## src/rtl/mem_bus_if.sv

```systemverilog
// Self-timed rdM/wrM + mfc memory bus interface with wait timeout and a req/done handshake.
// Define MFC_SYNC_EN to pass mfc through a 2-flop synchronizer before the FSM uses it.
module mem_bus_if #(
  parameter int DW      = 16,
  parameter int AW      = 16,
  parameter int TIMEOUT = 15,
  parameter int TW      = 8
) (
  input  logic          clk,
  input  logic          rstIn,
  input  logic          req_rd,
  input  logic          req_wr,
  input  logic [AW-1:0] req_addr,
  input  logic [DW-1:0] req_wdata,
  output logic          busy,
  output logic          done,
  output logic          err,
  output logic [DW-1:0] rdata,
  output logic          rdM,
  output logic          wrM,
  output logic [AW-1:0] Abus,
  output logic [DW-1:0] Dout,
  output logic          Doe,
  input  logic [DW-1:0] Din,
  input  logic          mfc
);

  typedef enum logic [1:0] {IDLE, REQ, REL, FIN} state_t;

  state_t        state_q, state_d;
  logic [TW-1:0] cnt_q, cnt_d;
  logic          wr_q, wr_d;
  logic          err_q, err_d;
  logic [AW-1:0] addr_q, addr_d;
  logic [DW-1:0] wdata_q, wdata_d;
  logic [DW-1:0] rdata_q, rdata_d;
  logic          mfcUse;
  logic          timeoutHit;

`ifdef MFC_SYNC_EN
  logic [1:0] mfcSync_q;

  always_ff @(posedge clk or negedge rstIn) begin
    if (!rstIn) mfcSync_q <= 2'b00;
    else        mfcSync_q <= {mfcSync_q[0], mfc};
  end

  assign mfcUse = mfcSync_q[1];
`else
  assign mfcUse = mfc;
`endif

  assign timeoutHit = (TIMEOUT != 0) && (cnt_q == TW'(TIMEOUT));

  always_ff @(posedge clk or negedge rstIn) begin
    if (!rstIn) begin
      state_q <= IDLE;
      cnt_q   <= '0;
      wr_q    <= 1'b0;
      err_q   <= 1'b0;
      addr_q  <= '0;
      wdata_q <= '0;
      rdata_q <= '0;
    end else begin
      state_q <= state_d;
      cnt_q   <= cnt_d;
      wr_q    <= wr_d;
      err_q   <= err_d;
      addr_q  <= addr_d;
      wdata_q <= wdata_d;
      rdata_q <= rdata_d;
    end
  end

  // mfc is checked before the timeout so a late response still completes the cycle.
  always_comb begin
    state_d = state_q;
    cnt_d   = cnt_q;
    wr_d    = wr_q;
    err_d   = err_q;
    addr_d  = addr_q;
    wdata_d = wdata_q;
    rdata_d = rdata_q;
    case (state_q)
      IDLE: begin
        cnt_d = '0;
        if (req_rd ^ req_wr) begin
          addr_d  = req_addr;
          wr_d    = req_wr;
          err_d   = 1'b0;
          state_d = REQ;
          if (req_wr) wdata_d = req_wdata;
        end else if (req_rd && req_wr) begin
          err_d   = 1'b1;
          state_d = FIN;
        end
      end
      REQ: begin
        if (mfcUse) begin
          if (!wr_q) rdata_d = Din;
          state_d = REL;
        end else if (timeoutHit) begin
          err_d   = 1'b1;
          state_d = FIN;
        end else if (cnt_q != '1) begin
          cnt_d = cnt_q + TW'(1);
        end
      end
      REL: begin
        if (!mfcUse) state_d = FIN;
      end
      FIN: begin
        state_d = IDLE;
      end
      default: begin
        state_d = IDLE;
      end
    endcase
  end

  // Strobes decode straight from the state register so reset drops them asynchronously.
  assign busy  = (state_q != IDLE);
  assign done  = (state_q == FIN);
  assign rdM   = (state_q == REQ) && !wr_q;
  assign wrM   = (state_q == REQ) && wr_q;
  assign Doe   = (state_q == REQ) && wr_q;
  assign err   = err_q;
  assign rdata = rdata_q;
  assign Abus  = addr_q;
  assign Dout  = wdata_q;

endmodule

```

## config.mk

```make
export PLATFORM = asap7
export DESIGN_NAME = mem_bus_if
export DESIGN_NICKNAME = d
export VERILOG_FILES = /design/src/rtl/mem_bus_if.sv
export SDC_FILE = /design/constraint.sdc
export NUM_CORES = 1
export LEC_CHECK = 0
export ABC_AREA = 1
export BUFFER_PORTS_ARGS = -buffer_cell BUFx4_ASAP7_75t_R
export CORE_UTILIZATION = 57
export CORNER = BC
export CTS_CLUSTER_DIAMETER = 20
export DETAILED_ROUTE_END_ITERATION = 16
export PLACE_DENSITY = 0.95
export SYNTH_ARGS = -nofsm -noshare
export SYNTH_HDL_FRONTEND = slang
export SYNTH_SLANG_ARGS = --single-unit
```

## constraint.sdc

```tcl
# times in ps, capacitances in fF
create_clock -name clk -period 370 [get_ports clk]
set_input_delay 55.5 -clock clk [delete_from_list [all_inputs] [get_ports clk]]
set_output_delay 55.5 -clock clk [all_outputs]
set_load 0.5 [all_outputs]
```

==> reports/metrics.sh, run 1 <==
STATUS='finished clean'
GRT_START_MAX_NET_PINS=61
MAX_SLEW.WORST_PIN.SLEW_PS=140.3
DETAIL-ROUTE-ANTENNA-NETS=0
CTS.REPAIR.RESIZED=0
DR_ITER_0_VIOLS=101
RR_WORST_DEPTH=4
MAXSLEWHEADROOM=0.5617
ROWS=32
POSTPLACECELLAREA_UM2=58.16
REG2REG_SLACK_PS=135
SYNTH_TOP_CELL_BY_AREA='DFFASRHQNx1_ASAP7_75t_R'
SYNTHCELLS=319
CLOCK-ROOT-BUFFER='BUFx2_ASAP7_75t_R'
GRT_USE_TOTAL=0.1001
HP-CLASS='in -> async'
PATH_BUF_INV=2
LAYOUT_WORST_PATH_CYCLE_SHARE=0.7529
ROUTE.DETAILED.VIAS_PER_INST=5.991
LEADING_CELL_TYPES_BY_TOTAL_AREA_AFTER_SYNTHESIS='DFFASRHQNx1_ASAP7_75t_R (51%), AO21x1_ASAP7_75t_R (10%), AND3x1_ASAP7_75t_R (7.7%)'
SYNTH_COMB_AREA_LEADER='simple AND/OR/NAND/NOR gates'
FMAX_MHz=3590
DESIGN.FINAL.NETS=534
M3ROUTEDLENGTH_UM=431
IO_PINS=107
SYNTH_ADDER_AREA_SHARE=0
HTREE_NUM_LEVELS=3
FINAL_WEIGHTED_CONGESTION_IN_ROUTABILITY_DRIVEN_PLACEMENT=0.5276
TIMING_WORST_SETUP_PATH_TYPE='reg -> out'
YS.WARNINGS.COUNT=1
DIEHEIGHT_UM=10.81
MAX_SLEW_VIOLATION_COUNT=0
FINAL.HOLD.WORST_SLACK_PS=20.14
WL_UM=923
INITIAL_UTILIZATION=0.5853
LAYOUT_COMMONEST_CELL='BUFx4_ASAP7_75t_R'
DRIVE_ABOVE_1_SHARE=0.2860
DATA_ARRIVAL_TIME_OF_THE_CRITICAL_PATH_PS=223
POST_SYNTHESIS_SHARE_OF_CELL_AREA_SPENT_ON_XOR_AND_XNOR_GATES=0.003626
POSTCTSSETUPBUFFERS=0
POST-LAYOUT-TOTAL-POWER_uW=1218
DRC=0
YOSYS.AREA.TOP_TYPE_SHARE=0.5142
MAXCAP_VIOLATIONS=0
WIRE_LENGTH_OF_THE_FIRST_GLOBAL_ROUTING_PASS_MM=1.463
VDD_IR_DROP_MAX_uV=5169
WORSTPATHREQUIRED_PS=315
ANTENNADIODECOUNT=0
DESIGN_AREA_UM2=59.65
RR_STARTPOINT='state_q[0]'
WL_M4_UM=140
DETAILEDPLACEMENTHPWL_UM=699.6
POST_SYNTH_INSTANCE_AREA_UM2=44.24
CTS_BUFFER_DEPTH=2
TRITONCTS_CLOCK_TREE='done'
DIE-AREA_UM2=116.8
POWER.DENSITY_CELL_AREA_nW_PER_UM2=20420
FINAL_CORE_UTILIZATION=0.7892
PLACEMENT.IO_BUFFERS=106
POST_SYNTH.CELL_AREA_AVG_UM2=0.1387
CTS_HOLD_BUFFERS=0
CRITICAL_PATH.SLOWEST_CELL='DFFASRHQNx1_ASAP7_75t_R'
NUMBER_OF_DETAILED_ROUTING_ITERATIONS_RUN_BEFORE_ANTENNA_REPAIR=4
TNS_PS=0
TIMING.CRITICAL_PATH.FANOUT_MAX=18
CRITPATHLAUNCH='state_q[0]'
FINALHOLDVIOLATIONS=0
VIAS=3295
GLOBAL_ROUTE_CONGESTION_OVERFLOW_TOTAL=0
SYNTH_CELL_TYPE_COUNT=21
FLOORPLAN.DIE.WIDTH_UM=10.81
SYNTHTOLAYOUTAREAGROWTH_PCT=34.84
LATER_PIN_CLOCK_LATENCY_IN_THE_SKEW_REPORT_PS=44
CTS.SINKS=60
CTS.REPORTEDPATHS.CLKPINSLEW_PS=24
SETUP_VIOLATIONS=0
FILL_CELLS=366
SETUP.WORST_PATH.END_CLASS='primary output'
FINAL_CELL_MIX='BUFx4_ASAP7_75t_R (106), INVx1_ASAP7_75t_R (64), DFFASRHQNx1_ASAP7_75t_R (60), TIEHIx1_ASAP7_75t_R (60), AO21x1_ASAP7_75t_R (51)'
NUMCTSBUFFERS=9
FP.COREAREA_UM2=75.58
STARTPOINT_TYPE='flip-flop'
CLOCK-SKEW-FINAL_PS=3.514
FIRST_GLOBAL_VIAS=3181
SYNTH-COMPOUND-AREA-SHARE=0.1506
CP_SLOWEST_STAGE_DELAY_PS=69
DRT-M2-WL_UM=291
LEAKAGE_uW=0.02804
YS_SEQ_ELEMENTS=60
SYNTH.YOSYS.SEQ_AREA_SHARE=0.5142
GRT_SETUP_UNREPAIRED='false'
POST_DRT_WL_PER_CELL_UM=1.678
SYNTH_SIMPLE_GATE_AREA_FRAC=0.2287
CPLARGESTDELAYFAMILY='flip-flops'
TIMING.FINAL.CRIT_PERIOD_PS=278.6
TIMING.CRITICAL_PATH.CELLS='INVx5 > AND3x1 > BUFx4'
REG_TO_REG_ENDPOINT='rdata[2]'
==> power breakdown <==
part | total (uW) | leakage, uW | internal [uW] | switching [uW]
clock | 171 | 0.00108 | 79.6 | 91.0
combinational | 590 | 0.0202 | 329 | 261
sequential | 458 | 0.00677 | 386 | 71.5
total | 1220 | 0.0280 | 795 | 423
==> synthesized netlist by cell type <==
cell	count
NAND2x1_ASAP7_75t_R	21
OA21x2_ASAP7_75t_R	1
AO21x1_ASAP7_75t_R	51
NAND3x1_ASAP7_75t_R	7
AND2x2_ASAP7_75t_R	5
BUFx6f_ASAP7_75t_R	4
NOR3x1_ASAP7_75t_R	1
NOR2x2_ASAP7_75t_R	4
INVx1_ASAP7_75t_R	64
OAI21x1_ASAP7_75t_R	10
AND3x1_ASAP7_75t_R	39
INVx3_ASAP7_75t_R	1
INVx5_ASAP7_75t_R	2
BUFx3_ASAP7_75t_R	3
NOR2x1_ASAP7_75t_R	26
TIEHIx1_ASAP7_75t_R	1
DFFASRHQNx1_ASAP7_75t_R	60
AOI21x1_ASAP7_75t_R	8
NAND2x2_ASAP7_75t_R	2
XOR2x2_ASAP7_75t_R	1
BUFx2_ASAP7_75t_R	8
==> cell families after synthesis <==
logic type,after synthesis
buffers and inverters,82
AOI/OAI and AO/OA,70
xor gates and xnor gates,1
and+or+nand+nor,105
other,1
DFF,60
==> state kept, by name, summed over array words and instances (netlist names) <==
name	flops
Abus	16
Dout	16
cnt_q	8
err	1
rdata	16
state_q	2
wr_q	1
==> per-stage QoR <==
| step | cells | setup slack [ps] |
|---|---|---|
| CTS | 550 | 92.14 |
| detailed placement | 534 | 142.9 |
| finish | 550 | 91.41 |
| floorplan | 378 | 180.8 |
| global route | 550 | 83.76 |
| global placement | 534 | 145.4 |
==> layer usage <==
metal	vias up	global-route usage	part of all wire
M4	66	0.03993	0.15
M3	243	0.1969	0.47
M7	-	0	0
M1	1258	-	-
M5	0	0.04222	0.065
M2	1728	0.2148	0.32
M6	0	0	0
==> worst max-delay path by stage <==
| stage | endpoint | slack (ps) | depth (start not counted) |
|---|---|---|---|
| 2_1_floorplan | rdM | 181 | 4 |
| 3_3_place_gp | rdM | 145 | 3 |
| 3_5_place_dp | rdM | 143 | 3 |
| 4_1_cts | rdM | 92 | 3 |
| 5_1_grt | rdM | 84 | 3 |
| 6_report | rdM | 91 | 3 |
==> final cells by class <==
cell class / instances / area [um2] / share of cell area
multi-input combinational: 176 / 16.94 / 0.2840
sequential: 60 / 22.74 / 0.3813
timing repair buffer: 107 / 10.91 / 0.1828
clock buffer: 13 / 1.268 / 0.02127
tie: 60 / 2.624 / 0.04400
inverter: 67 / 3.076 / 0.05158
clock inverter: 3 / 0.2187 / 0.003667
tap: 64 / 1.866 / 0.03129
No activity file was read; power rests on OpenSTA's default activity.
==> run 2, diff against run 1 <==
--- a/config.mk
+++ b/config.mk
@@ -7,11 +7,11 @@
 export LEC_CHECK = 0
 export ABC_AREA = 1
 export BUFFER_PORTS_ARGS = -buffer_cell BUFx4_ASAP7_75t_R
-export CORE_UTILIZATION = 57
+export CORE_UTILIZATION = 47
 export CORNER = BC
 export CTS_CLUSTER_DIAMETER = 20
 export DETAILED_ROUTE_END_ITERATION = 16
-export PLACE_DENSITY = 0.95
+export PLACE_DENSITY = 0.85
 export SYNTH_ARGS = -nofsm -noshare
 export SYNTH_HDL_FRONTEND = slang
 export SYNTH_SLANG_ARGS = --single-unit
==> constraint.sdc (replaced) <==
# times in ps, capacitances in fF
create_clock -name clk -period 250 [get_ports clk]
set_input_delay 37.5 -clock clk [delete_from_list [all_inputs] [get_ports clk]]
set_output_delay 37.5 -clock clk [all_outputs]
set_load 0.5 [all_outputs]
==> run 2 against run 1 <==
Against the previous run: the run now ends with negative hold slack unresolved; critical path depth is 1 higher; clock-buffer cell count is 1 higher; die area is 17% higher; worst hold slack worse by 21 ps; sequential share of layout area is 0.34 points lower; sequential power is 47% higher; sequential cell count stayed put; highest routed layer unchanged; critical path type unchanged.
==> reports/metrics.sh, run 2 (synthesis gave the netlist of run 1 again) <==
FINAL_CELL_MIX='BUFx4_ASAP7_75t_R (106), INVx1_ASAP7_75t_R (64), DFFASRHQNx1_ASAP7_75t_R (60), TIEHIx1_ASAP7_75t_R (60), AO21x1_ASAP7_75t_R (51)'
LATER_PIN_CLOCK_LATENCY_IN_THE_SKEW_REPORT_PS=45
PLACEMENT.IO_BUFFERS=106
CP_SLOWEST_STAGE_DELAY_PS=65
SETUP_VIOLATIONS=0
TNS_PS=0
ROUTE.DETAILED.VIAS_PER_INST=5.885
DATA_ARRIVAL_TIME_OF_THE_CRITICAL_PATH_PS=203
DIE-AREA_UM2=136.9
NUMCTSBUFFERS=9
FLOORPLAN.DIE.WIDTH_UM=11.70
NUMBER_OF_DETAILED_ROUTING_ITERATIONS_RUN_BEFORE_ANTENNA_REPAIR=3
DETAIL-ROUTE-ANTENNA-NETS=0
TRITONCTS_CLOCK_TREE='done'
STARTPOINT_TYPE='flip-flop'
LAYOUT_WORST_PATH_CYCLE_SHARE=0.9631
VDD_IR_DROP_MAX_uV=8931
CTS.REPORTEDPATHS.CLKPINSLEW_PS=23
DP_CELL_COUNT=541
GRT_USE_TOTAL=0.08027
DR_ITER_0_VIOLS=122
CTS_BUFFER_DEPTH=2
SETUP.WORST_PATH.END_CLASS='primary output'
TIMING.CRITICAL_PATH.CELLS='AND2x2 > BUFx3 > INVx1 > BUFx4'
FMAX_MHz=4153
TIMING_WORST_SETUP_PATH_TYPE='reg -> out'
STATUS='finished, violations left'
DRC=0
GRT_SETUP_UNREPAIRED='false'
MAXCAP_VIOLATIONS=0
VIOLATED_CHECKS='negative hold slack'
CLOCK-ROOT-BUFFER='BUFx2_ASAP7_75t_R'
PRECTSSETUPSLACK_PS=28.10
POWER.DENSITY_CELL_AREA_nW_PER_UM2=30350
FINAL.HOLD.WORST_SLACK_PS=-0.7925
CTS_HOLD_BUFFERS=0
DETAILEDPLACEMENTHPWL_UM=691.9
LAYOUT_COMMONEST_CELL='BUFx4_ASAP7_75t_R'
WL_UM=889
SYNTHTOLAYOUTAREAGROWTH_PCT=36.06
MAX_SLEW_VIOLATION_COUNT=0
LEAKAGE_uW=0.02839
WORSTPATHREQUIRED_PS=213
ROWS=35
CPLARGESTDELAYFAMILY='flip-flops'
POST_DRT_WL_PER_CELL_UM=1.593
CTS.SINKS=60
PATH_BUF_INV=3
FINAL_WEIGHTED_CONGESTION_IN_ROUTABILITY_DRIVEN_PLACEMENT=0.5529
MAX_SLEW.WORST_PIN.SLEW_PS=136.5
DIEHEIGHT_UM=11.70
VIAS=3284
TIMING.FINAL.CRIT_PERIOD_PS=240.8
WORST_SLACK_PS=9.236
HP-CLASS='in -> async'
INITIAL_UTILIZATION=0.4843
FINAL_CELL_COUNT_WITHOUT_FILLERS=558
FP.COREAREA_UM2=91.34
DRIVE_ABOVE_1_SHARE=0.2910
CLOCK-SKEW-FINAL_PS=4.162
CRITICAL_PATH.SLOWEST_CELL='DFFASRHQNx1_ASAP7_75t_R'
FILL_CELLS=476
ANTENNADIODECOUNT=0
IO_PINS=107
GRT_START_MAX_NET_PINS=61
WIRE_LENGTH_OF_THE_FIRST_GLOBAL_ROUTING_PASS_MM=1.418
MAXSLEWHEADROOM=0.5733
DESIGN.FINAL.NETS=536
HTREE_NUM_LEVELS=3
FINALHOLDVIOLATIONS=2
TIMING.CRITICAL_PATH.FANOUT_MAX=13
GLOBAL_ROUTE_CONGESTION_OVERFLOW_TOTAL=0
FIRST_GLOBAL_VIAS=3132
[run 2: worst paths after layout]
path / from / end / slack, ps / depth (start not counted)
setup / recovery: state_q[1] / busy / 9 / 4
hold / removal: rstIn / Abus[14] / -0.8 / 1
setup reg to reg: state_q[1] / Dout[12] / 42 / 5
hold reg to reg: err / err / 40 / 1
max in group asynchronous: rstIn / rdata[11] / 206 / 1
min in group clk: req_wdata[5] / Dout[5] / 8 / 2
[run 2: cell type report]
| class | count | area [um2] | share of cell area |
|---|---|---|---|
| tie | 60 | 2.624 | 0.04360 |
| clock buffer | 14 | 1.502 | 0.02495 |
| sequential | 60 | 22.74 | 0.3779 |
| clock inverter | 2 | 0.1604 | 0.002665 |
| multi-input combinational | 176 | 16.96 | 0.2817 |
| inverter | 67 | 3.076 | 0.05111 |
| timing repair buffer | 109 | 11.08 | 0.1841 |
| tap | 70 | 2.041 | 0.03391 |
[run 2: repair_timing]
action	CTS	global route
resized for setup	1	0
setup buffers	0	1
setup endpoints to repair	1	1
endpoints found under the hold margin	0	0
[run 2: metrics by stage]
step	hold slack (ps)	util	area, um2	total power [uW]
6_report	-0.7925	0.6589	60.19	1827
5_1_grt	1.870	0.6589	60.19	1894
4_1_cts	7.460	0.6579	60.10	1832
3_5_place_dp	39.97	0.6396	58.42	1560
3_3_place_gp	39.50	0.6396	58.42	1547
2_1_floorplan	20.60	-	46.82	1222
[run 2: where the power goes]
part	switching, uW	internal, uW
clock	133	143
combinational	385	493
sequential	100	572
[run 2: routing by layer]
layer  track usage  wire [um]  up-vias
M2          0.1741        307     1706
M3          0.1512        399      253
M4         0.03469        119       63
M1               -          -     1262
M5         0.03834         63        0
M6               0          0        0
M7               0          0        -
